===== src/rtl/fc_weight_addrgen_mp_pkg.sv =====
// Shared state encoding and elaboration-time helpers for the FC weight address generator.
package fc_addrgen_pkg;

    typedef enum logic [1:0] {
        ST_IDLE = 2'd0,
        ST_RUN  = 2'd1,
        ST_DONE = 2'd2
    } state_e;

    // Ceiling log2 for elaboration-time width sizing; clog2(1) = 0.
    function automatic int unsigned clog2(input int unsigned n);
        int unsigned r;
        longint unsigned v;
        r = 0;
        v = 1;
        while (v < longint'(n)) begin
            v = v << 1;
            r = r + 1;
        end
        return r;
    endfunction

    // Guards against zero-width vectors when a range collapses to one value.
    function automatic int unsigned max1(input int unsigned n);
        return (n == 0) ? 1 : n;
    endfunction

endpackage


===== src/rtl/fc_weight_addrgen_mp_wrap_counter.sv =====
// Counter advancing by STEP that returns to 0 after reaching MODULUS-STEP.
module fc_wrap_counter
    import fc_addrgen_pkg::*;
#(
    parameter int unsigned STEP    = 1,
    parameter int unsigned MODULUS = 2,
    parameter int unsigned WIDTH   = max1(clog2(MODULUS))
) (
    input  logic             clk,
    input  logic             reset,
    input  logic             clr_i,
    input  logic             inc_i,
    output logic [WIDTH-1:0] count_o,
    output logic             at_last_c
);

    localparam int unsigned LAST = MODULUS - STEP;

    if ((STEP == 0) || (MODULUS < STEP) || ((MODULUS % STEP) != 0)) begin : g_bad_params
        $fatal(1, "fc_wrap_counter: MODULUS must be a non-zero multiple of STEP");
    end

    logic [WIDTH-1:0] count_q, count_d;

    assign count_o   = count_q;
    assign at_last_c = (count_q == WIDTH'(LAST));

    // Next count: clear wins, otherwise step or wrap to zero.
    always_comb begin
        count_d = count_q;
        if (clr_i) begin
            count_d = '0;
        end else if (inc_i) begin
            count_d = at_last_c ? '0 : count_q + WIDTH'(STEP);
        end
    end

    // Count register.
    always_ff @(posedge clk or posedge reset) begin
        if (reset) begin
            count_q <= '0;
        end else begin
            count_q <= count_d;
        end
    end

endmodule


===== src/rtl/fc_weight_addrgen_mp.sv =====
// Multi-port weight-memory address generator for a fully connected layer.
module fc_weight_addrgen_mp
    import fc_addrgen_pkg::*;
#(
    parameter int unsigned ADDR_WIDTH = 10,
    parameter int unsigned OUTNEURON  = 10,
    parameter int unsigned INNEURON   = 20,
    parameter int unsigned PO         = 2,
    parameter int unsigned NPORT      = 2
) (
    input  logic                                      clk,
    input  logic                                      reset,
    input  logic                                      start,
    input  logic                                      mode,
    input  logic                                      enable,
    input  logic                                      stop,
    output logic [NPORT*ADDR_WIDTH-1:0]               addr,
    output logic                                      addr_valid,
    output logic [max1(clog2(OUTNEURON/PO))-1:0]      grp_idx,
    output logic                                      grp_end,
    output logic                                      pass_end,
    output logic                                      busy,
    output logic                                      done
);

    localparam int unsigned AW        = ADDR_WIDTH;
    localparam int unsigned NGRP      = OUTNEURON / PO;
    localparam int unsigned DEPTH     = NGRP * INNEURON;
    localparam int unsigned BEATS_GRP = INNEURON / NPORT;
    localparam int unsigned GRP_W     = max1(clog2(NGRP));
    localparam int unsigned BEAT_W    = max1(clog2(BEATS_GRP));

    if (((OUTNEURON % PO) != 0) || ((INNEURON % NPORT) != 0) ||
        (NPORT < 2) || (NPORT > 8) ||
        (64'(DEPTH) > (64'd1 << ADDR_WIDTH))) begin : g_bad_params
        $fatal(1, "fc_weight_addrgen_mp: illegal parameter combination");
    end

    state_e                  state_q, state_d;
    logic                    mode_q, mode_d;
    logic [GRP_W-1:0]        grp_cnt_q, grp_cnt_d;
    logic [NPORT*AW-1:0]     addr_q, addr_d;
    logic                    addr_valid_q, addr_valid_d;
    logic [GRP_W-1:0]        grp_idx_q, grp_idx_d;
    logic                    grp_end_q, grp_end_d;
    logic                    pass_end_q, pass_end_d;
    logic                    busy_q, busy_d;
    logic                    done_q, done_d;

    logic                    accept_c;
    logic                    clr_c;
    logic [AW-1:0]           base_cnt;
    logic                    base_last_c;
    logic [BEAT_W-1:0]       beat_idx_unused;
    logic                    beat_last_c;

    // A beat is taken only in RUN with permission and no abort pending.
    assign accept_c = (state_q == ST_RUN) && enable && !stop;
    // Counters sit at zero whenever not actively running, and on abort.
    assign clr_c    = (state_q != ST_RUN) || stop;

    // Beat base address B, stepping by the port count across the whole pass.
    fc_wrap_counter #(
        .STEP    (NPORT),
        .MODULUS (DEPTH),
        .WIDTH   (AW)
    ) u_base_cnt (
        .clk       (clk),
        .reset     (reset),
        .clr_i     (clr_c),
        .inc_i     (accept_c),
        .count_o   (base_cnt),
        .at_last_c (base_last_c)
    );

    // Beat position within the current output-neuron group.
    fc_wrap_counter #(
        .STEP    (1),
        .MODULUS (BEATS_GRP),
        .WIDTH   (BEAT_W)
    ) u_beat_cnt (
        .clk       (clk),
        .reset     (reset),
        .clr_i     (clr_c),
        .inc_i     (accept_c),
        .count_o   (beat_idx_unused),
        .at_last_c (beat_last_c)
    );

    // Next-state logic plus next values for the registered outputs.
    always_comb begin
        state_d      = state_q;
        mode_d       = mode_q;
        grp_cnt_d    = grp_cnt_q;
        addr_d       = addr_q;
        addr_valid_d = accept_c;
        grp_idx_d    = grp_idx_q;
        grp_end_d    = accept_c && beat_last_c;
        pass_end_d   = accept_c && base_last_c;

        case (state_q)
            ST_IDLE: begin
                if (start) begin
                    state_d = ST_RUN;
                    mode_d  = mode;
                end
            end
            ST_RUN: begin
                if (stop) begin
                    state_d = ST_IDLE;
                end else if (accept_c && base_last_c && !mode_q) begin
                    state_d = ST_DONE;
                end
            end
            ST_DONE: begin
                state_d = ST_IDLE;
            end
            default: begin
                state_d = ST_IDLE;
            end
        endcase

        if (clr_c) begin
            grp_cnt_d = '0;
        end else if (accept_c && beat_last_c) begin
            grp_cnt_d = base_last_c ? '0 : grp_cnt_q + GRP_W'(1);
        end

        if (accept_c) begin
            for (int unsigned k = 0; k < NPORT; k++) begin
                addr_d[k*AW +: AW] = base_cnt + AW'(k);
            end
            grp_idx_d = grp_cnt_q;
        end

        busy_d = (state_d == ST_RUN);
        done_d = (state_d == ST_DONE);
    end

    // State, group counter and output registers.
    always_ff @(posedge clk or posedge reset) begin
        if (reset) begin
            state_q      <= ST_IDLE;
            mode_q       <= 1'b0;
            grp_cnt_q    <= '0;
            addr_q       <= '0;
            addr_valid_q <= 1'b0;
            grp_idx_q    <= '0;
            grp_end_q    <= 1'b0;
            pass_end_q   <= 1'b0;
            busy_q       <= 1'b0;
            done_q       <= 1'b0;
        end else begin
            state_q      <= state_d;
            mode_q       <= mode_d;
            grp_cnt_q    <= grp_cnt_d;
            addr_q       <= addr_d;
            addr_valid_q <= addr_valid_d;
            grp_idx_q    <= grp_idx_d;
            grp_end_q    <= grp_end_d;
            pass_end_q   <= pass_end_d;
            busy_q       <= busy_d;
            done_q       <= done_d;
        end
    end

    assign addr       = addr_q;
    assign addr_valid = addr_valid_q;
    assign grp_idx    = grp_idx_q;
    assign grp_end    = grp_end_q;
    assign pass_end   = pass_end_q;
    assign busy       = busy_q;
    assign done       = done_q;

endmodule


===== config.mk =====
export PLATFORM = asap7
export DESIGN_NAME = fc_weight_addrgen_mp
export DESIGN_NICKNAME = d
export VERILOG_FILES = /design/src/rtl/fc_weight_addrgen_mp_pkg.sv /design/src/rtl/fc_weight_addrgen_mp_wrap_counter.sv /design/src/rtl/fc_weight_addrgen_mp.sv
export SDC_FILE = /design/constraint.sdc
export NUM_CORES = 1
export LEC_CHECK = 0
export BUFFER_PORTS_ARGS = -buffer_cell BUFx4_ASAP7_75t_R
export CAP_MARGIN = 40
export CELL_PAD_IN_SITES_DETAIL_PLACEMENT = 1
export CELL_PAD_IN_SITES_GLOBAL_PLACEMENT = 1
export CORE_ASPECT_RATIO = 2
export CORE_MARGIN = 1
export CORE_UTILIZATION = 45
export CORNER = TC
export DETAILED_ROUTE_END_ITERATION = 16
export PLACE_DENSITY_LB_ADDON = 0.3
export SLEW_MARGIN = 20
export SYNTH_ARGS = -nofsm -noshare
export SYNTH_HDL_FRONTEND = slang
export SYNTH_SLANG_ARGS = --single-unit

===== constraint.sdc =====
# times in ps, capacitances in fF
create_clock -name clk -period 310 [get_ports clk]
set_clock_uncertainty 15 [all_clocks]
set_input_delay 46.5 -clock clk [delete_from_list [all_inputs] [get_ports clk]]
set_output_delay 46.5 -clock clk [all_outputs]
set_load 5 [all_outputs]

===== asap7_excerpts/config.mk =====
# Excerpt of asap7/config.mk
# A value set with ?= is a default, which the design's own settings replace.
export DONT_USE_CELLS          = *x1p*_ASAP7* *xp*_ASAP7*
export DONT_USE_CELLS          += SDF* ICG*
export IO_PLACER_H             ?= M4
export IO_PLACER_V             ?= M5
export PLACE_DENSITY ?= 0.60
export MIN_ROUTING_LAYER       ?= M2
export MIN_CLK_ROUTING_LAYER   ?= M4
export MAX_ROUTING_LAYER       ?= M7

===== asap7_excerpts/tech.lef =====
# Excerpt of asap7/lef/asap7_tech_1x_201209.lef
LAYER M2
  TYPE ROUTING ;
  DIRECTION HORIZONTAL ;
  WIDTH 0.018 ;
  PITCH 0.045 0.036 ;
END M2
LAYER M3
  TYPE ROUTING ;
  DIRECTION VERTICAL ;
  PITCH 0.036 ;
  WIDTH 0.018 ;
END M3
LAYER M4
  TYPE ROUTING ;
  DIRECTION HORIZONTAL ;
  PITCH 0.048 ;
  WIDTH 0.024 ;
END M4
LAYER M5
  TYPE ROUTING ;
  DIRECTION VERTICAL ;
  PITCH 0.048 ;
  WIDTH 0.024 ;
END M5
LAYER M6
  TYPE ROUTING ;
  DIRECTION HORIZONTAL ;
  PITCH 0.064 ;
  WIDTH 0.032 ;
END M6
LAYER M7
  TYPE ROUTING ;
  DIRECTION VERTICAL ;
  PITCH 0.064 ;
  WIDTH 0.032 ;
  TYPE ROUTING ;
  DIRECTION VERTICAL ;
END M7
# Excerpt of asap7/lef/asap7sc7p5t_28_R_1x_220121a.lef
SITE asap7sc7p5t
  CLASS CORE ;
  SIZE 0.054 BY 0.270 ;
END asap7sc7p5t

===== asap7_excerpts/setRC.tcl =====
# Excerpt of asap7/setRC.tcl
# kohm/um and fF/um, for estimates until the routed wires are extracted.
set_layer_rc -layer M2 -resistance 4.62311E-02 -capacitance 1.84542E-01
set_layer_rc -layer M3 -resistance 3.63251E-02 -capacitance 1.53955E-01
set_layer_rc -layer M4 -resistance 2.03083E-02 -capacitance 1.89434E-01
set_layer_rc -layer M5 -resistance 1.93005E-02 -capacitance 1.71593E-01
set_layer_rc -layer M6 -resistance 1.18619E-02 -capacitance 1.76146E-01
set_layer_rc -layer M7 -resistance 1.25311E-02 -capacitance 1.47030E-01
set_wire_rc -signal -resistance 3.23151E-02 -capacitance 1.73323E-01
set_wire_rc -clock -resistance 5.13971E-02 -capacitance 1.44549E-01

===== asap7_excerpts/cells.lib =====
/* Excerpt of the cell library that the flow read, with its values unchanged. It holds, for a
   selection of cell families, the type with the most instances after synthesis (run 1). It also
   covers part of the worst setup path after layout (run 1). Delay tables are given for some arcs of
   that path, cut to the rows and columns near its slews and loads. Where several tables fit an
   arc's edges, the slowest sets its delay; tables that set no delay on this path are left out. All
   files have the units and conditions of the first. Everything else is left out. */
/* asap7/lib/NLDM/asap7sc7p5t_AO_RVT_TT_nldm_211120.lib.gz */
library (asap7sc7p5t_AO_RVT_TT_nldm_211120) {
  delay_model : table_lookup;
  capacitive_load_unit (1,ff);
  leakage_power_unit : "1pW";
  time_unit : "1ps";
  voltage_unit : "1V";
  nom_temperature : 25;
  nom_voltage : 0.7;
  operating_conditions (PVT_0P7V_25C) {
    process : 1;
    temperature : 25;
    voltage : 0.7;
  }
  lu_table_template (delay_template_7x7_x1) {
    variable_1 : input_net_transition;
    variable_2 : total_output_net_capacitance;
  }
  cell (AOI211x1_ASAP7_75t_R) {
    area : 0.17496;
    pin (Y) {
      direction : output;
      function : "(!A1 * !B * !C) + (!A2 * !B * !C)";
      timing () {
        related_pin : "A2";
        timing_sense : negative_unate;
        timing_type : combinational;
        cell_fall (delay_template_7x7_x1) {
          index_1 ("20, 40, 80, 160");
          index_2 ("0.72, 1.44, 2.88");
          values ( \
            "19.4833, 23.7347, 32.1728", \
            "25.1845, 30.3451, 38.8025", \
            "33.5238, 40.0553, 50.7297", \
            "44.9018, 53.3038, 67.5966" \
          );
        }
      }
    }
    pin (A1) {
      direction : input;
      capacitance : 0.821352;
    }
    pin (A2) {
      direction : input;
      capacitance : 0.905058;
    }
    pin (B) {
      direction : input;
      capacitance : 0.880672;
    }
    pin (C) {
      direction : input;
      capacitance : 0.96419;
    }
  }
  cell (AOI21x1_ASAP7_75t_R) {
    area : 0.11664;
    leakage_power () {
      value : 126.959;
    }
    pin (Y) {
      direction : output;
      function : "(!A1 * !B) + (!A2 * !B)";
    }
    pin (A1) {
      direction : input;
      capacitance : 1.11252;
    }
    pin (A2) {
      direction : input;
      capacitance : 0.963289;
    }
    pin (B) {
      direction : input;
      capacitance : 1.13437;
    }
  }
}
/* asap7/lib/NLDM/asap7sc7p5t_INVBUF_RVT_TT_nldm_220122.lib.gz */
library (asap7sc7p5t_INVBUF_RVT_TT_nldm_211120) {
  cell (INVx1_ASAP7_75t_R) {
    area : 0.04374;
    leakage_power () {
      value : 51.1588;
    }
    pin (Y) {
      direction : output;
      function : "!A";
    }
    pin (A) {
      direction : input;
      capacitance : 0.619928;
    }
  }
}
/* asap7/lib/NLDM/asap7sc7p5t_OA_RVT_TT_nldm_211120.lib.gz */
library (asap7sc7p5t_OA_RVT_TT_nldm_211120) {
  lu_table_template (delay_template_7x7_x1) {
    variable_1 : input_net_transition;
    variable_2 : total_output_net_capacitance;
  }
  cell (OA211x2_ASAP7_75t_R) {
    area : 0.11664;
    pin (Y) {
      direction : output;
      function : "(A1 * B * C) + (A2 * B * C)";
      timing () {
        related_pin : "B";
        timing_sense : positive_unate;
        timing_type : combinational;
        when : "(A1 * !A2 * C)";
        cell_rise (delay_template_7x7_x1) {
          index_1 ("5, 10, 20");
          index_2 ("1.44, 2.88");
          values ( \
            "26.8818, 31.0281", \
            "28.1596, 32.3016", \
            "30.5514, 34.6914" \
          );
        }
      }
    }
    pin (A1) {
      direction : input;
      capacitance : 0.488092;
    }
    pin (A2) {
      direction : input;
      capacitance : 0.516908;
    }
    pin (B) {
      direction : input;
      capacitance : 0.393812;
    }
    pin (C) {
      direction : input;
      capacitance : 0.404454;
    }
  }
}
/* asap7/lib/NLDM/asap7sc7p5t_SEQ_RVT_TT_nldm_220123.lib */
library (asap7sc7p5t_SEQ_RVT_TT_nldm_220123) {
  lu_table_template (delay_template_7x7) {
    variable_1 : input_net_transition;
    variable_2 : total_output_net_capacitance;
  }
  cell (DFFASRHQNx1_ASAP7_75t_R) {
    area : 0.37908;
    leakage_power () {
      value : 288.555;
    }
    pin (QN) {
      direction : output;
      function : "IQN";
      timing () {
        related_pin : "CLK";
        timing_sense : non_unate;
        timing_type : rising_edge;
        cell_fall (delay_template_7x7) {
          index_1 ("20, 40, 80");
          index_2 ("0.72, 1.44, 2.88");
          values ( \
            "57.3852, 63.2169, 72.3062", \
            "63.0432, 68.8819, 77.9739", \
            "71.2421, 77.1001, 86.1947" \
          );
        }
      }
    }
    pin (CLK) {
      direction : input;
      capacitance : 0.462899;
    }
    pin (D) {
      direction : input;
      capacitance : 0.561679;
    }
    pin (RESETN) {
      direction : input;
      capacitance : 0.73979;
    }
    pin (SETN) {
      direction : input;
      capacitance : 1.07945;
    }
    ff (IQN,IQNN) {
      clear : "!SETN";
      clocked_on : "CLK";
      next_state : "!D";
      preset : "!RESETN";
    }
  }
}
/* asap7/lib/NLDM/asap7sc7p5t_SIMPLE_RVT_TT_nldm_211120.lib.gz */
library (asap7sc7p5t_SIMPLE_RVT_TT_nldm_211120) {
  lu_table_template (delay_template_7x7_x1) {
    variable_1 : input_net_transition;
    variable_2 : total_output_net_capacitance;
  }
  cell (AND2x2_ASAP7_75t_R) {
    area : 0.08748;
    pin (Y) {
      direction : output;
      function : "(A * B)";
      timing () {
        related_pin : "B";
        timing_sense : positive_unate;
        timing_type : combinational;
        cell_rise (delay_template_7x7_x1) {
          index_1 ("20, 40");
          index_2 ("5.76, 11.52, 23.04, 46.08");
          values ( \
            "33.958, 45.7099, 68.6626, 114.338", \
            "39.2134, 50.9233, 73.883, 119.549" \
          );
        }
      }
    }
    pin (A) {
      direction : input;
      capacitance : 0.483326;
    }
    pin (B) {
      direction : input;
      capacitance : 0.526322;
    }
  }
  cell (AND3x1_ASAP7_75t_R) {
    area : 0.08748;
    leakage_power () {
      value : 100.76;
    }
    pin (Y) {
      direction : output;
      function : "(A * B * C)";
    }
    pin (A) {
      direction : input;
      capacitance : 0.589755;
    }
    pin (B) {
      direction : input;
      capacitance : 0.553015;
    }
    pin (C) {
      direction : input;
      capacitance : 0.55229;
    }
  }
  cell (XNOR2x2_ASAP7_75t_R) {
    area : 0.16038;
    pin (Y) {
      direction : output;
      function : "(A * B) + (!A * !B)";
      timing () {
        related_pin : "B";
        timing_sense : negative_unate;
        timing_type : combinational;
        when : "!A";
        cell_rise (delay_template_7x7_x1) {
          index_1 ("10, 20, 40");
          index_2 ("1.44, 2.88");
          values ( \
            "29.7374, 33.0178", \
            "32.7222, 36.0274", \
            "37.669, 40.9712" \
          );
        }
      }
    }
    pin (A) {
      direction : input;
      capacitance : 0.972655;
    }
    pin (B) {
      direction : input;
      capacitance : 0.940348;
    }
  }
}

---- Yosys cells after proc, flatten, opt, wreduce, memory -nomap -nowiden ----
Cells that the tools add are included.
storage, ports and cells
  output and inout bits ................... 28
  word-level logic and storage cells ...... 47
  register bits after elaboration ......... 48
  input port bits ......................... 6
cells by class
  add/sub/neg operators ................... 4
  reductions and logical operators ........ 12
  muxes and demuxes ....................... 13
  equal/unequal tests ..................... 6
operators with widths
  operator               number
  $mux 10                3
  $mux 4                 3
  $add 10x1->10 const B  1
  $add 10x2->10 const B  1
  $eq 10x7->1 const B    1
  $mux 3                 3
  $mux 2                 3
  $logic_and 1x1->1      5
  $add 4x1->4 const B    1
  $eq 2x1->1 const B     2
  $eq 4x4->1 const B     1
  $pmux 2 s2             1
  $reduce_bool 2->1      2
  $add 3x1->3 const B    1
  $eq 2x2->1 const B     1
  $logic_not 1->1        2
  $logic_not 2->1        1
  $ne 2x1->1 const B     1
  $reduce_and 2->1       1
  $logic_or 1x1->1       1

---- Longest topological paths before layout ----
Gate-level depths: netlist (run 1).
  word-level depth ........................ 9
  depth in mapped cells ................... 6
  mapped depth without buffers ............ 5

---- By module ----
From an unflattened synthesis (run 1), not the netlist that was laid out.
unflattened totals
  cells, all modules ...................... 236
  area total of the unflattened synthesis .. 34.744 sq um
by module, submodules not included
  module                         instances  area each (sq um)  sequential area each (sq um)  cells each
  fc_weight_addrgen_mp           1          23.605             12.131                        156
  fc_wrap_counter at u_base_cnt  1          7.567              3.412                         53
  fc_wrap_counter at u_beat_cnt  1          3.572              1.516                         27

---- Least setup slack after synthesis (run 1) ----
No wires, ideal clock.
  path type ............................... register -> register
  start point ............................. register u_base_cnt.count_q[2], in the netlist u_base_cnt.count_o[2]
  end point ............................... register u_base_cnt.count_q[9], in the netlist u_base_cnt.count_o[9]
  stages on the path, launching flop included .. 6
  period minus slack after synthesis ...... 298.4 ps
  data required time ...................... 276.5 ps
  setup slack ............................. 11.6 ps
  path buffers ............................ 0
  library setup time ...................... 18.5 ps
  arrival ................................. 264.9 ps
  cells stage by stage .................... DFFASRHQNx1 OR4x1 OR5x1 OR2x2 XOR2x2 AND2x4
between the ends
  word-level cells in the longest chain between the ends .. 4
  elaborated cells between the ends (all ways) .. 5
  classes of those cells .................. add/sub: 1; eq/ne: 1; mux: 3
ends and longest elaborated chain
  item                                                 line                                                                              source
  start, declared                                      fc_weight_addrgen_mp_wrap_counter.sv:23                                           logic [WIDTH-1:0] count_q, count_d;
  start signal, assigned                               fc_weight_addrgen_mp_wrap_counter.sv:43                                           count_q <= count_d;
  $add 10x2->10 / $eq 10x7->1 (equally long branches)  fc_weight_addrgen_mp_wrap_counter.sv:34, fc_weight_addrgen_mp_wrap_counter.sv:26
  $mux 10 (*)                                          fc_weight_addrgen_mp_wrap_counter.sv:34                                           count_d = at_last_c ? '0 : count_q + WIDTH'(STEP);
  $mux 10 (*)                                          fc_weight_addrgen_mp_wrap_counter.sv:33                                           end else if (inc_i) begin
  $mux 10 (*)                                          fc_weight_addrgen_mp_wrap_counter.sv:31                                           if (clr_i) begin
Every way passes the cells marked *; elsewhere a longest branch is shown, timed or not. The select of a mux whose other input is x is not followed.
A chain may end at the register's enable or synchronous reset.

---- Worst setup path in the final report (run 1) ----
  start point ............................. register state_q[0]
  end point ............................... register u_base_cnt.count_q[6], in the netlist u_base_cnt.count_o[6]
between the ends
  word-level cells in the longest chain between the ends .. 4
  elaborated cells between the ends (all ways) .. 7
  classes of those cells .................. eq/ne: 2; mux: 1; reduce/logical: 4
ends and longest elaborated chain
  item                                line                         source
  start, declared                     fc_weight_addrgen_mp.sv:39   state_e state_q, state_d;
  start signal, assigned              fc_weight_addrgen_mp.sv:154  state_q <= state_d;
  $eq 2x1->1                          fc_weight_addrgen_mp.sv:58   assign accept_c = (state_q == ST_RUN) && enable && !stop;
  $logic_and 1x1->1 (2 in series)     fc_weight_addrgen_mp.sv:58
  $reduce_bool 2->1 (no source line)  -
Parallel ways exist; a longest one is shown, timed or not.

---- Use of the excerpt's cells after synthesis (run 1) ----
instances and area
  cell              number  area (sq um)
  DFFASRHQNx1       38      14.405
  INVx1             32      1.400
  AND3x1            17      1.487
  AOI21x1           14      1.633
  AND2x2            7       0.612
  XNOR2x2           5       0.802
  OA211x2           3       0.350
  AOI211x1          1       0.175
  other types (18)  68      6.284
  all cells         185     27.148

---- Slew, load and delay along the final worst setup path (run 1) ----
Extracted parasitics: loads include the wires, and delays are computed at the effective capacitance, not at the whole load.
launch
  path type ............................... register -> register
  clock arrival at the launching flip-flop .. 54.9 ps
arc by arc
  cell         arc        edge in and out  input wire delay (ps)  input transition (ps)  load capacitance (fF)  arc delay (ps)  output arrival (ps)
  DFFASRHQNx1  CLK -> QN  rise -> fall     0.0                    20.9                   2.62                   70.8            125.7
  NOR2x1       A -> Y     fall -> rise     0.3                    36.9                   3.48                   28.9            155.0
  AND2x2       B -> Y     rise -> rise     0.1                    37.7                   14.49                  54.3            209.3
  AOI211x1     A2 -> Y    rise -> fall     3.2                    73.5                   0.95                   34.2            246.6
  XNOR2x2      B -> Y     fall -> rise     0.1                    35.8                   0.44                   34.3            281.0
  OA211x2      B -> Y     rise -> rise     0.0                    9.1                    0.62                   25.6            306.6
end of the path
  arrival ................................. 306.7 ps
  data required time ...................... 332.6 ps
  setup slack ............................. 26.0 ps

==> flow_metrics.env, run 1 <==
export IMPL_r2r_cells=5
export IMPL_power_frac_seq_pct=38.8
export IMPL_cts_sinks=38
export IMPL_dieArea_um2=97.3
export IMPL_m3_wirelength_um=301
export IMPL_start_util_pct=46.1
export IMPL_vias=1834
export IMPL_p_int_mw=0.228
export IMPL_yosysTopAreaCell="DFFASRHQNx1"
export IMPL_cts_max_path_buffers=2
export IMPL_p_comb_share_pct=38.4
export IMPL_dp_hpwl_um=404
export IMPL_critPathMaxFanout=19
export IMPL_yosys_area_share_simple_pct=17.9
export IMPL_die_width_um=7.49
export IMPL_p_sw_mw=0.136
export IMPL_holdCritStartpoint="mode"
export IMPL_synth_comb_area_leader="simple AND/OR/NAND/NOR gates"
export IMPL_leakage_nw=24.4
export IMPL_synthDominantCellAreaShare_pct=53.1
export IMPL_clkTransAtPathRegs_ps=21
export IMPL_grt_max_degree=26
export IMPL_clkPwrFrac_pct=22.8
export IMPL_netlist_instances=185
export IMPL_synthTopCellsByCount="DFFASRHQNx1, INVx1, AND3x1, AOI21x1, BUFx2"
export IMPL_finalCritPeriodShare_pct=91.6
export IMPL_numPortBuffers=32
export IMPL_ys_ff_latch=38
export IMPL_grt_use_total_pct=7.04
export IMPL_r2r_start="state_q[0]"
export IMPL_startpoint="state_q[0]"
export IMPL_max_slew_margin_pct=62.4
export IMPL_synth_area_top_cells="DFFASRHQNx1, AOI21x1, AND3x1, INVx1, OA21x2"
export IMPL_avgSynthCellArea_um2=0.147
export IMPL_grt_pass1_wl_um=876
export IMPL_area_growth_pct=29.3
export IMPL_crit_path_start_kind="register"
export IMPL_rsz0062_at_grt="false"
export IMPL_diodes=0
export IMPL_drive_above_1_share_pct=29.8
export IMPL_period_minus_slack_ps=284
export IMPL_hold_viol_final=0
export IMPL_cts_buffers_inserted=5
export IMPL_synth_fa_ha_area_share_pct=0
export IMPL_grt_pass1_vias=1892
export IMPL_seq_area_frac_synth_pct=53.1
export IMPL_fmax_mhz=3520
export IMPL_fin_ws_ps=26.0
export IMPL_drt_pre_antenna_iters=3
export IMPL_io_pins=34
export IMPL_num_rows=40
export IMPL_crit_end="u_base_cnt.count_o[6]"
export IMPL_min_path_type="primary input to register"
export IMPL_clkLatencyLatePin_ps=55
export IMPL_synth_cell_types=26
export IMPL_holdWs_ps=5.39
export IMPL_first_iter_violations=64
export IMPL_viasPerCell=5.43
export IMPL_tns_ps=0
export IMPL_place_congestion=0.508
export IMPL_drc=0
export IMPL_drv_cap=0
export IMPL_synthArstFlopShare_pct=100
export IMPL_drt_antenna_violating_nets=0
export IMPL_p_sw_share_pct=37.4
export IMPL_synthXorXnorAreaFrac_pct=4.14
export IMPL_synth_flop_cell="DFFASRHQNx1"
export IMPL_final_cells=338
export IMPL_peakVddDrop_v=0.00613
export IMPL_cellPowerDensity_nw_per_um2=10400
export IMPL_nets=265
export IMPL_routedWlPerCell_um=1.52
export IMPL_ctsResizeCount=0
export IMPL_outcome="finished clean"
export IMPL_core_um2=58.9
export IMPL_setup_viol=0
export IMPL_path_class="register to register"
export IMPL_placed_cells=332
export IMPL_required_ps=333
export IMPL_drt_wl_total_um=513
export IMPL_slew_viol_final=0
export IMPL_place_ws_ps=26.4
export IMPL_clock_root_buffer="BUFx4"
export IMPL_yosys_warnings=1
export IMPL_die_h_um=13.0
export IMPL_synth_most_common_cell="DFFASRHQNx1"
export IMPL_route_m4_wl_um=30
export IMPL_ff2ff_setup_slack_ps=26
export IMPL_cts_max_level=2
export IMPL_endpoint_kind="register"
export IMPL_crit_arrival_ps=307
export IMPL_cts_tree="done"
export IMPL_synth_compound_area_share_pct=15.8
export IMPL_grt_overflow_total=0
export IMPL_postCtsSetupRepairBufs=0
export IMPL_wl_m2_um=156
export IMPL_rr_endpoint="u_base_cnt.count_o[6]"
export IMPL_synth_area_um2=27.1
export IMPL_postCtsHoldBufs=0
export IMPL_tightestPinTransition_ps=120
-- metal layers --
metal	up-vias	global-route usage (%)	part of all wire (%)
M2	1025	11.6	30
M3	80	17.1	59
M5	0	3.10	4.7
M7	-	0	0
M1	702	-	-
M6	0	0	0
M4	27	2.21	5.8
-- logic make-up after synthesis --
group                  Yosys count
AND/OR/NAND/NOR                 53
buffers and inverters           45
AO/OA/AOI/OAI                   40
flip-flops                      38
XOR/XNOR                         7
other                            2
-- worst min-delay path by stage --
stage / slack [ps] / to / depth (start not counted)
6_report: 5 / mode_q / 2
5_1_grt: 2 / mode_q / 2
4_1_cts: 4 / mode_q / 2
3_5_place_dp: 44 / addr[19] / 1
3_3_place_gp: 43 / addr[18] / 1
2_1_floorplan: 35 / grp_end / 1
-- power groups by stage --
stage                     Clock, mW  Combinational (mW)  Sequential (mW)
final                        0.0830               0.140            0.141
after global placement            0               0.140            0.144
after CTS                    0.0852               0.142            0.142
after detailed placement          0               0.141            0.145
after global routing         0.0893               0.146            0.143
after floorplan                   0              0.0980            0.143
-- state kept, by name, summed over array words and instances, names as in the netlist --
register / flops
u_base_cnt.count_o: 9
pass_end: 1
grp_end: 1
done: 1
addr_valid: 1
mode_q: 1
grp_idx: 3
addr: 13
state_q: 1
u_beat_cnt.count_o: 4
grp_cnt_q: 3
-- worst max-delay path: stages (launching register included) --
cell and delay [ps]:
DFFASRHQNx1 71, NOR2x1 29, AND2x2 54, AOI211x1 34
XNOR2x2 34, OA211x2 26
-- cells in the final DEF, fill, tap and decap left out --
cell type	n
TIEHIx1	38
INVx1	32
XNOR2x2	5
OA21x2	9
OA211x2	3
AOI211x1	1
DFFASRHQNx1	38
AND2x2	7
OR3x1	2
OR2x2	1
BUFx6f	1
OAI21x1	1
AND2x4	1
AND3x1	17
AND5x1	2
BUFx3	10
AO21x1	10
AND4x1	3
BUFx4	37
BUFx8	1
AO32x1	2
OR4x1	3
TIELOx1	1
NOR2x1	8
NAND2x1	8
XOR2x2	2
AOI21x1	14
OR5x1	1
-- per-stage QoR --
stage | utilization (%) | power [mW] | cell area, µm²
3_3_place_gp | 58.4 | 0.284 | 34.4
6_report | 59.6 | 0.364 | 35.1
2_1_floorplan | - | 0.241 | 28.8
5_1_grt | 59.6 | 0.378 | 35.1
4_1_cts | 59.6 | 0.368 | 35.1
3_5_place_dp | 58.4 | 0.286 | 34.4
-- final cells by class --
class | instances | area, µm²
fill | 463 | 23.8
timing repair buffer | 43 | 4.29
inverter | 32 | 1.40
tap | 80 | 2.33
multi-input combinational | 100 | 10.3
clock buffer | 6 | 0.685
tie | 39 | 1.71
sequential | 38 | 14.4
No activity file was read; power rests on OpenSTA's default activity.
==> run 2: changes to the inputs <==
--- a/config.mk
+++ b/config.mk
@@ -15,6 +15,7 @@
 export CORNER = TC
 export DETAILED_ROUTE_END_ITERATION = 16
 export PLACE_DENSITY_LB_ADDON = 0.3
+export RECOVER_POWER = 50
 export SLEW_MARGIN = 20
 export SYNTH_ARGS = -nofsm -noshare
 export SYNTH_HDL_FRONTEND = slang
==> run 2 against run 1 <==
  * Hold slack is essentially flat
  * Wire length is 0.19% lower
  * Total power decreased by 0.13%
  * Sequential share of layout area up 0.12 points
  * Via count rose by 0.11%
  * Critical path type unchanged
==> flow_metrics.env, run 2 (same netlist as run 1, synthesis figures left out) <==
export IMPL_period_minus_slack_ps=284
export IMPL_place_ws_ps=26.4
export IMPL_area_growth_pct=28.9
export IMPL_numPortBuffers=32
export IMPL_power_mw=0.364
export IMPL_clkTransAtPathRegs_ps=21
export IMPL_cts_tree="done"
export IMPL_ff2ff_setup_slack_ps=26
export IMPL_largest_reg_flops=13
export IMPL_placed_cells=332
export IMPL_drt_antenna_violating_nets=0
export IMPL_nets=265
export IMPL_endpoint_kind="register"
export IMPL_grt_max_degree=26
export IMPL_grt_use_total_pct=7.04
export IMPL_core_um2=58.9
export IMPL_routedWlPerCell_um=1.51
export IMPL_fillCellCount=463
export IMPL_diodes=0
export IMPL_slew_viol_final=0
export IMPL_outcome="finished clean"
export IMPL_tns_ps=0
export IMPL_wl_m2_um=156
export IMPL_fmax_mhz=3520
export IMPL_clkLatencyLatePin_ps=55
export IMPL_vias=1836
export IMPL_crit_path_start_kind="register"
export IMPL_final_util_pct=59.4
export IMPL_whs_path_depth=2
export IMPL_dieArea_um2=97.3
export IMPL_cts_max_path_buffers=2
export IMPL_m3_wirelength_um=301
export IMPL_min_path_type="primary input to register"
export IMPL_grt_pass1_wl_um=876
export IMPL_viasPerCell=5.43
export IMPL_hold_viol_final=0
export IMPL_critPathMaxFanout=19
export IMPL_final_cell_mix="DFFASRHQNx1, TIEHIx1, BUFx4"
export IMPL_num_rows=40
export IMPL_finalCritPeriodShare_pct=91.6
export IMPL_drt_pre_antenna_iters=3
export IMPL_drt_wl_total_um=512
export IMPL_place_congestion=0.508
export IMPL_max_slew_margin_pct=64.3
export IMPL_leakage_nw=24.1
export IMPL_drv_cap=0
export IMPL_postCtsSetupRepairBufs=0
export IMPL_ctsResizeCount=0
export IMPL_dp_hpwl_um=404
export IMPL_setup_viol=0
export IMPL_cts_buffers_inserted=5
export IMPL_drc=0
export IMPL_route_m4_wl_um=30
export IMPL_clock_root_buffer="BUFx4"
export IMPL_final_cells=338
export IMPL_die_width_um=7.49
export IMPL_first_iter_violations=64
export IMPL_io_pins=34
export IMPL_cts_max_level=2
export IMPL_grt_overflow_total=0
export IMPL_cts_sinks=38
export IMPL_grt_pass1_vias=1892
export IMPL_peakVddDrop_v=0.00613
export IMPL_start_util_pct=46.1
export IMPL_drive_above_1_share_pct=29.8
export IMPL_fin_ws_ps=26.0
export IMPL_crit_arrival_ps=307
export IMPL_rsz0062_at_grt="false"
export IMPL_r2r_cells=5
export IMPL_path_class="register to register"
export IMPL_tightestPinTransition_ps=114
export IMPL_postCtsHoldBufs=0
export IMPL_cellPowerDensity_nw_per_um2=10400
export IMPL_die_h_um=13.0
export IMPL_required_ps=333
==> run 2: power by group <==
| group | switching (mW) | total (mW) | internal (mW) |
|---|---|---|---|
| registers | 0.0124 | 0.141 | 0.129 |
| logic | 0.0809 | 0.139 | 0.0584 |
| clock network | 0.0430 | 0.0830 | 0.0400 |
==> run 2: layer usage <==
layer  part of all wire, %  global-route usage, %  vias to the layer above
M1                       -                      -                      702
M2                      30                   11.6                     1027
M3                      59                   17.1                       80
M4                     5.9                   2.21                       27
M5                     4.7                   3.10                        0
M6                       0                      0                        0
M7                       0                      0                        -
==> run 2: final timing paths <==
check,from,end
worst max-delay path,state_q[0],u_base_cnt.count_o[6]
worst min-delay path,mode,mode_q
worst max register to register,state_q[0],u_base_cnt.count_o[6]
worst min register to register,addr[15],addr[15]
max in group asynchronous,reset,u_beat_cnt.count_o[2]
min in group asynchronous,reset,addr_valid
==> run 2: final cells by class <==
class                      instances  area (µm²)  area share, %
sequential                        38        14.4           41.1
timing repair buffer              43        4.18           12.0
multi-input combinational        100        10.3           29.4
tap                               80        2.33           6.66
inverter                          32        1.40           4.00
tie                               39        1.71           4.87
clock buffer                       6       0.685           1.96
==> run 2: stage by stage <==
stage	hold WS (ps)	instance area, µm²
floorplan	35.0	28.8
global placement	42.8	34.4
detailed placement	43.8	34.4
CTS	3.54	35.1
global route	2.01	35.0
finish	5.40	35.0
==> run 2: critical path, stage by stage, from the launching register on <==
cell and delay, ps:
DFFASRHQNx1 71, NOR2x1 29, AND2x2 54, AOI211x1 34, XNOR2x2 34, OA211x2 26
==> run 3: changes to the inputs <==
--- a/config.mk
+++ b/config.mk
@@ -9,7 +9,7 @@
 export CAP_MARGIN = 40
 export CELL_PAD_IN_SITES_DETAIL_PLACEMENT = 1
 export CELL_PAD_IN_SITES_GLOBAL_PLACEMENT = 1
-export CORE_ASPECT_RATIO = 2
+export CORE_ASPECT_RATIO = 0.75
 export CORE_MARGIN = 1
 export CORE_UTILIZATION = 45
 export CORNER = TC
==> run 3 against run 2 <==
  * Clock power up 7.6%
  * Sequential power about the same
  * Critical path depth stayed put
  * Sequential cell count unchanged
  * Core utilization fell by 0.42 points
  * Wire length is 4.7% lower
  * Final area is 2.7% lower
  * First-iteration DRC count is 58% lower
  * Highest routed layer unchanged
  * Largest cell class unchanged
  * Sequential share of layout area increased by 1.1 points
  * Fmax shrank 1.6%
  * Via count decreased by 2.2%
  * Die area down 1.6%
==> flow_metrics.env, run 3 (same netlist as run 1, synthesis figures left out) <==
export IMPL_path_class="register to register"
export IMPL_vias=1796
export IMPL_area_growth_pct=25.5
export IMPL_cts_buffers_inserted=5
export IMPL_cts_tree="done"
export IMPL_final_area_um2=34.1
export IMPL_required_ps=328
export IMPL_postCtsSetupRepairBufs=0
export IMPL_critPathMaxFanout=17
export IMPL_grt_overflow_total=0
export IMPL_die_width_um=11.0
export IMPL_grt_pass1_vias=1777
export IMPL_io_pins=34
export IMPL_place_area_um2=33.3
export IMPL_min_path_type="primary input to register"
export IMPL_grt_pass1_wl_um=834
export IMPL_cp_cell_sequence="NOR2x1, AND2x2, NAND2x1, BUFx3, AOI21x1"
export IMPL_crit_path_max_incr_delay_ps=73
export IMPL_tns_ps=0
export IMPL_cts_sinks=38
export IMPL_postCtsHoldBufs=0
export IMPL_critPathBufInv=1
export IMPL_viasPerCell=5.87
export IMPL_nets=264
export IMPL_dieArea_um2=95.7
export IMPL_die_h_um=8.73
export IMPL_route_m4_wl_um=46
export IMPL_rsz0062_at_grt="false"
export IMPL_cellPowerDensity_nw_per_um2=10800
export IMPL_largest_reg_flops=13
export IMPL_clkTransAtPathRegs_ps=33
export IMPL_leakage_nw=24.0
export IMPL_slew_viol_final=0
export IMPL_drt_antenna_violating_nets=0
export IMPL_holdWs_ps=3.46
export IMPL_setup_viol=0
export IMPL_hold_viol_final=0
export IMPL_final_cells=306
export IMPL_cts_max_path_buffers=2
export IMPL_finalCritPeriodShare_pct=93.1
export IMPL_first_iter_violations=27
export IMPL_crit_path_start_kind="register"
export IMPL_grt_use_total_pct=6.69
export IMPL_drive_above_1_share_pct=29.8
export IMPL_peakVddDrop_v=0.00250
export IMPL_num_rows=24
export IMPL_critPathSlowestCell="DFFASRHQNx1"
export IMPL_final_cell_mix="DFFASRHQNx1, TIEHIx1, INVx1, BUFx4, AND3x1"
export IMPL_clkLatencyLatePin_ps=53
export IMPL_routedWlPerCell_um=1.59
export IMPL_power_mw=0.369
export IMPL_start_util_pct=47.0
export IMPL_numPortBuffers=32
export IMPL_tightestPinTransition_ps=163
export IMPL_placed_cells=299
export IMPL_drv_cap=0
export IMPL_drt_wl_total_um=488
export IMPL_crit_arrival_ps=307
export IMPL_m3_wirelength_um=230
export IMPL_drt_pre_antenna_iters=3
export IMPL_ff2ff_setup_slack_ps=21
export IMPL_core_um2=57.7
export IMPL_dp_hpwl_um=376
export IMPL_max_slew_margin_pct=49.1
export IMPL_critPathTopFamily="simple AND/OR/NAND/NOR gates"
export IMPL_fmax_mhz=3460
export IMPL_drc=0
export IMPL_cts_max_level=2
export IMPL_clock_root_buffer="BUFx2"
export IMPL_place_congestion=0.534
export IMPL_wl_m2_um=200
export IMPL_ctsResizeCount=0
export IMPL_diodes=0
export IMPL_endpoint_kind="register"
export IMPL_grt_max_degree=39
export IMPL_outcome="finished clean"
export IMPL_period_minus_slack_ps=289
run 3: changes by cell type in the layout (fill, tap and decap cells not counted):
cell    previous run  this run
BUFx10             0         2
BUFx4             37        32
BUFx8              1         0
BUFx3              8         7
BUFx2              3         8
run 3: worst register-to-register path, delay by kind of cell, from the launching register on:
kind | cells | stage delay (ps)
DFF | 1 | 73
and+or+nand+nor | 3 | 119
buffers and inverters | 1 | 43
AOI/OAI and AO/OA | 1 | 20
run 3: worst paths after layout:
check	start	to	depth (start not counted)
max reg2reg	state_q[0]	addr[4]	5
max	state_q[0]	addr[4]	5
min	mode	mode_q	2
min in group asynchronous	reset	grp_idx[0]	3
min reg2reg	addr[17]	addr[17]	1
max in group asynchronous	reset	u_base_cnt.count_o[5]	3
run 3: cell type report:
| type | instances | area, µm² |
|---|---|---|
| Tie cell | 39 | 1.71 |
| Inverter | 32 | 1.40 |
| Fill cell | 425 | 23.7 |
| Multi-Input combinational cell | 100 | 10.3 |
| Sequential cell | 38 | 14.4 |
| Clock buffer | 7 | 0.773 |
| Tap cell | 48 | 1.40 |
| Timing Repair Buffer | 42 | 4.10 |
run 3: where the power goes:
part,internal (mW),switching (mW),total (mW)
registers,0.128,0.0124,0.141
logic,0.0583,0.0807,0.139
clock network,0.0434,0.0459,0.0893
total,0.230,0.139,0.369
run 3: metrics by stage:
stage | setup WS [ps] | util, %
6_report | 21.3 | 59.0
5_1_grt | 8.55 | 59.0
4_1_cts | 22.1 | 59.1
3_5_place_dp | 23.3 | 57.8
3_3_place_gp | 33.4 | 57.8
2_1_floorplan | 11.6 | -
run 3: per-layer routing:
layer / GRT usage (%) / part of all wire, %
M2: 15.3 / 41
M4: 2.78 / 9.4
M5: 1.76 / 2.3
M7: 0 / 0
M6: 0 / 0
M3: 12.9 / 47
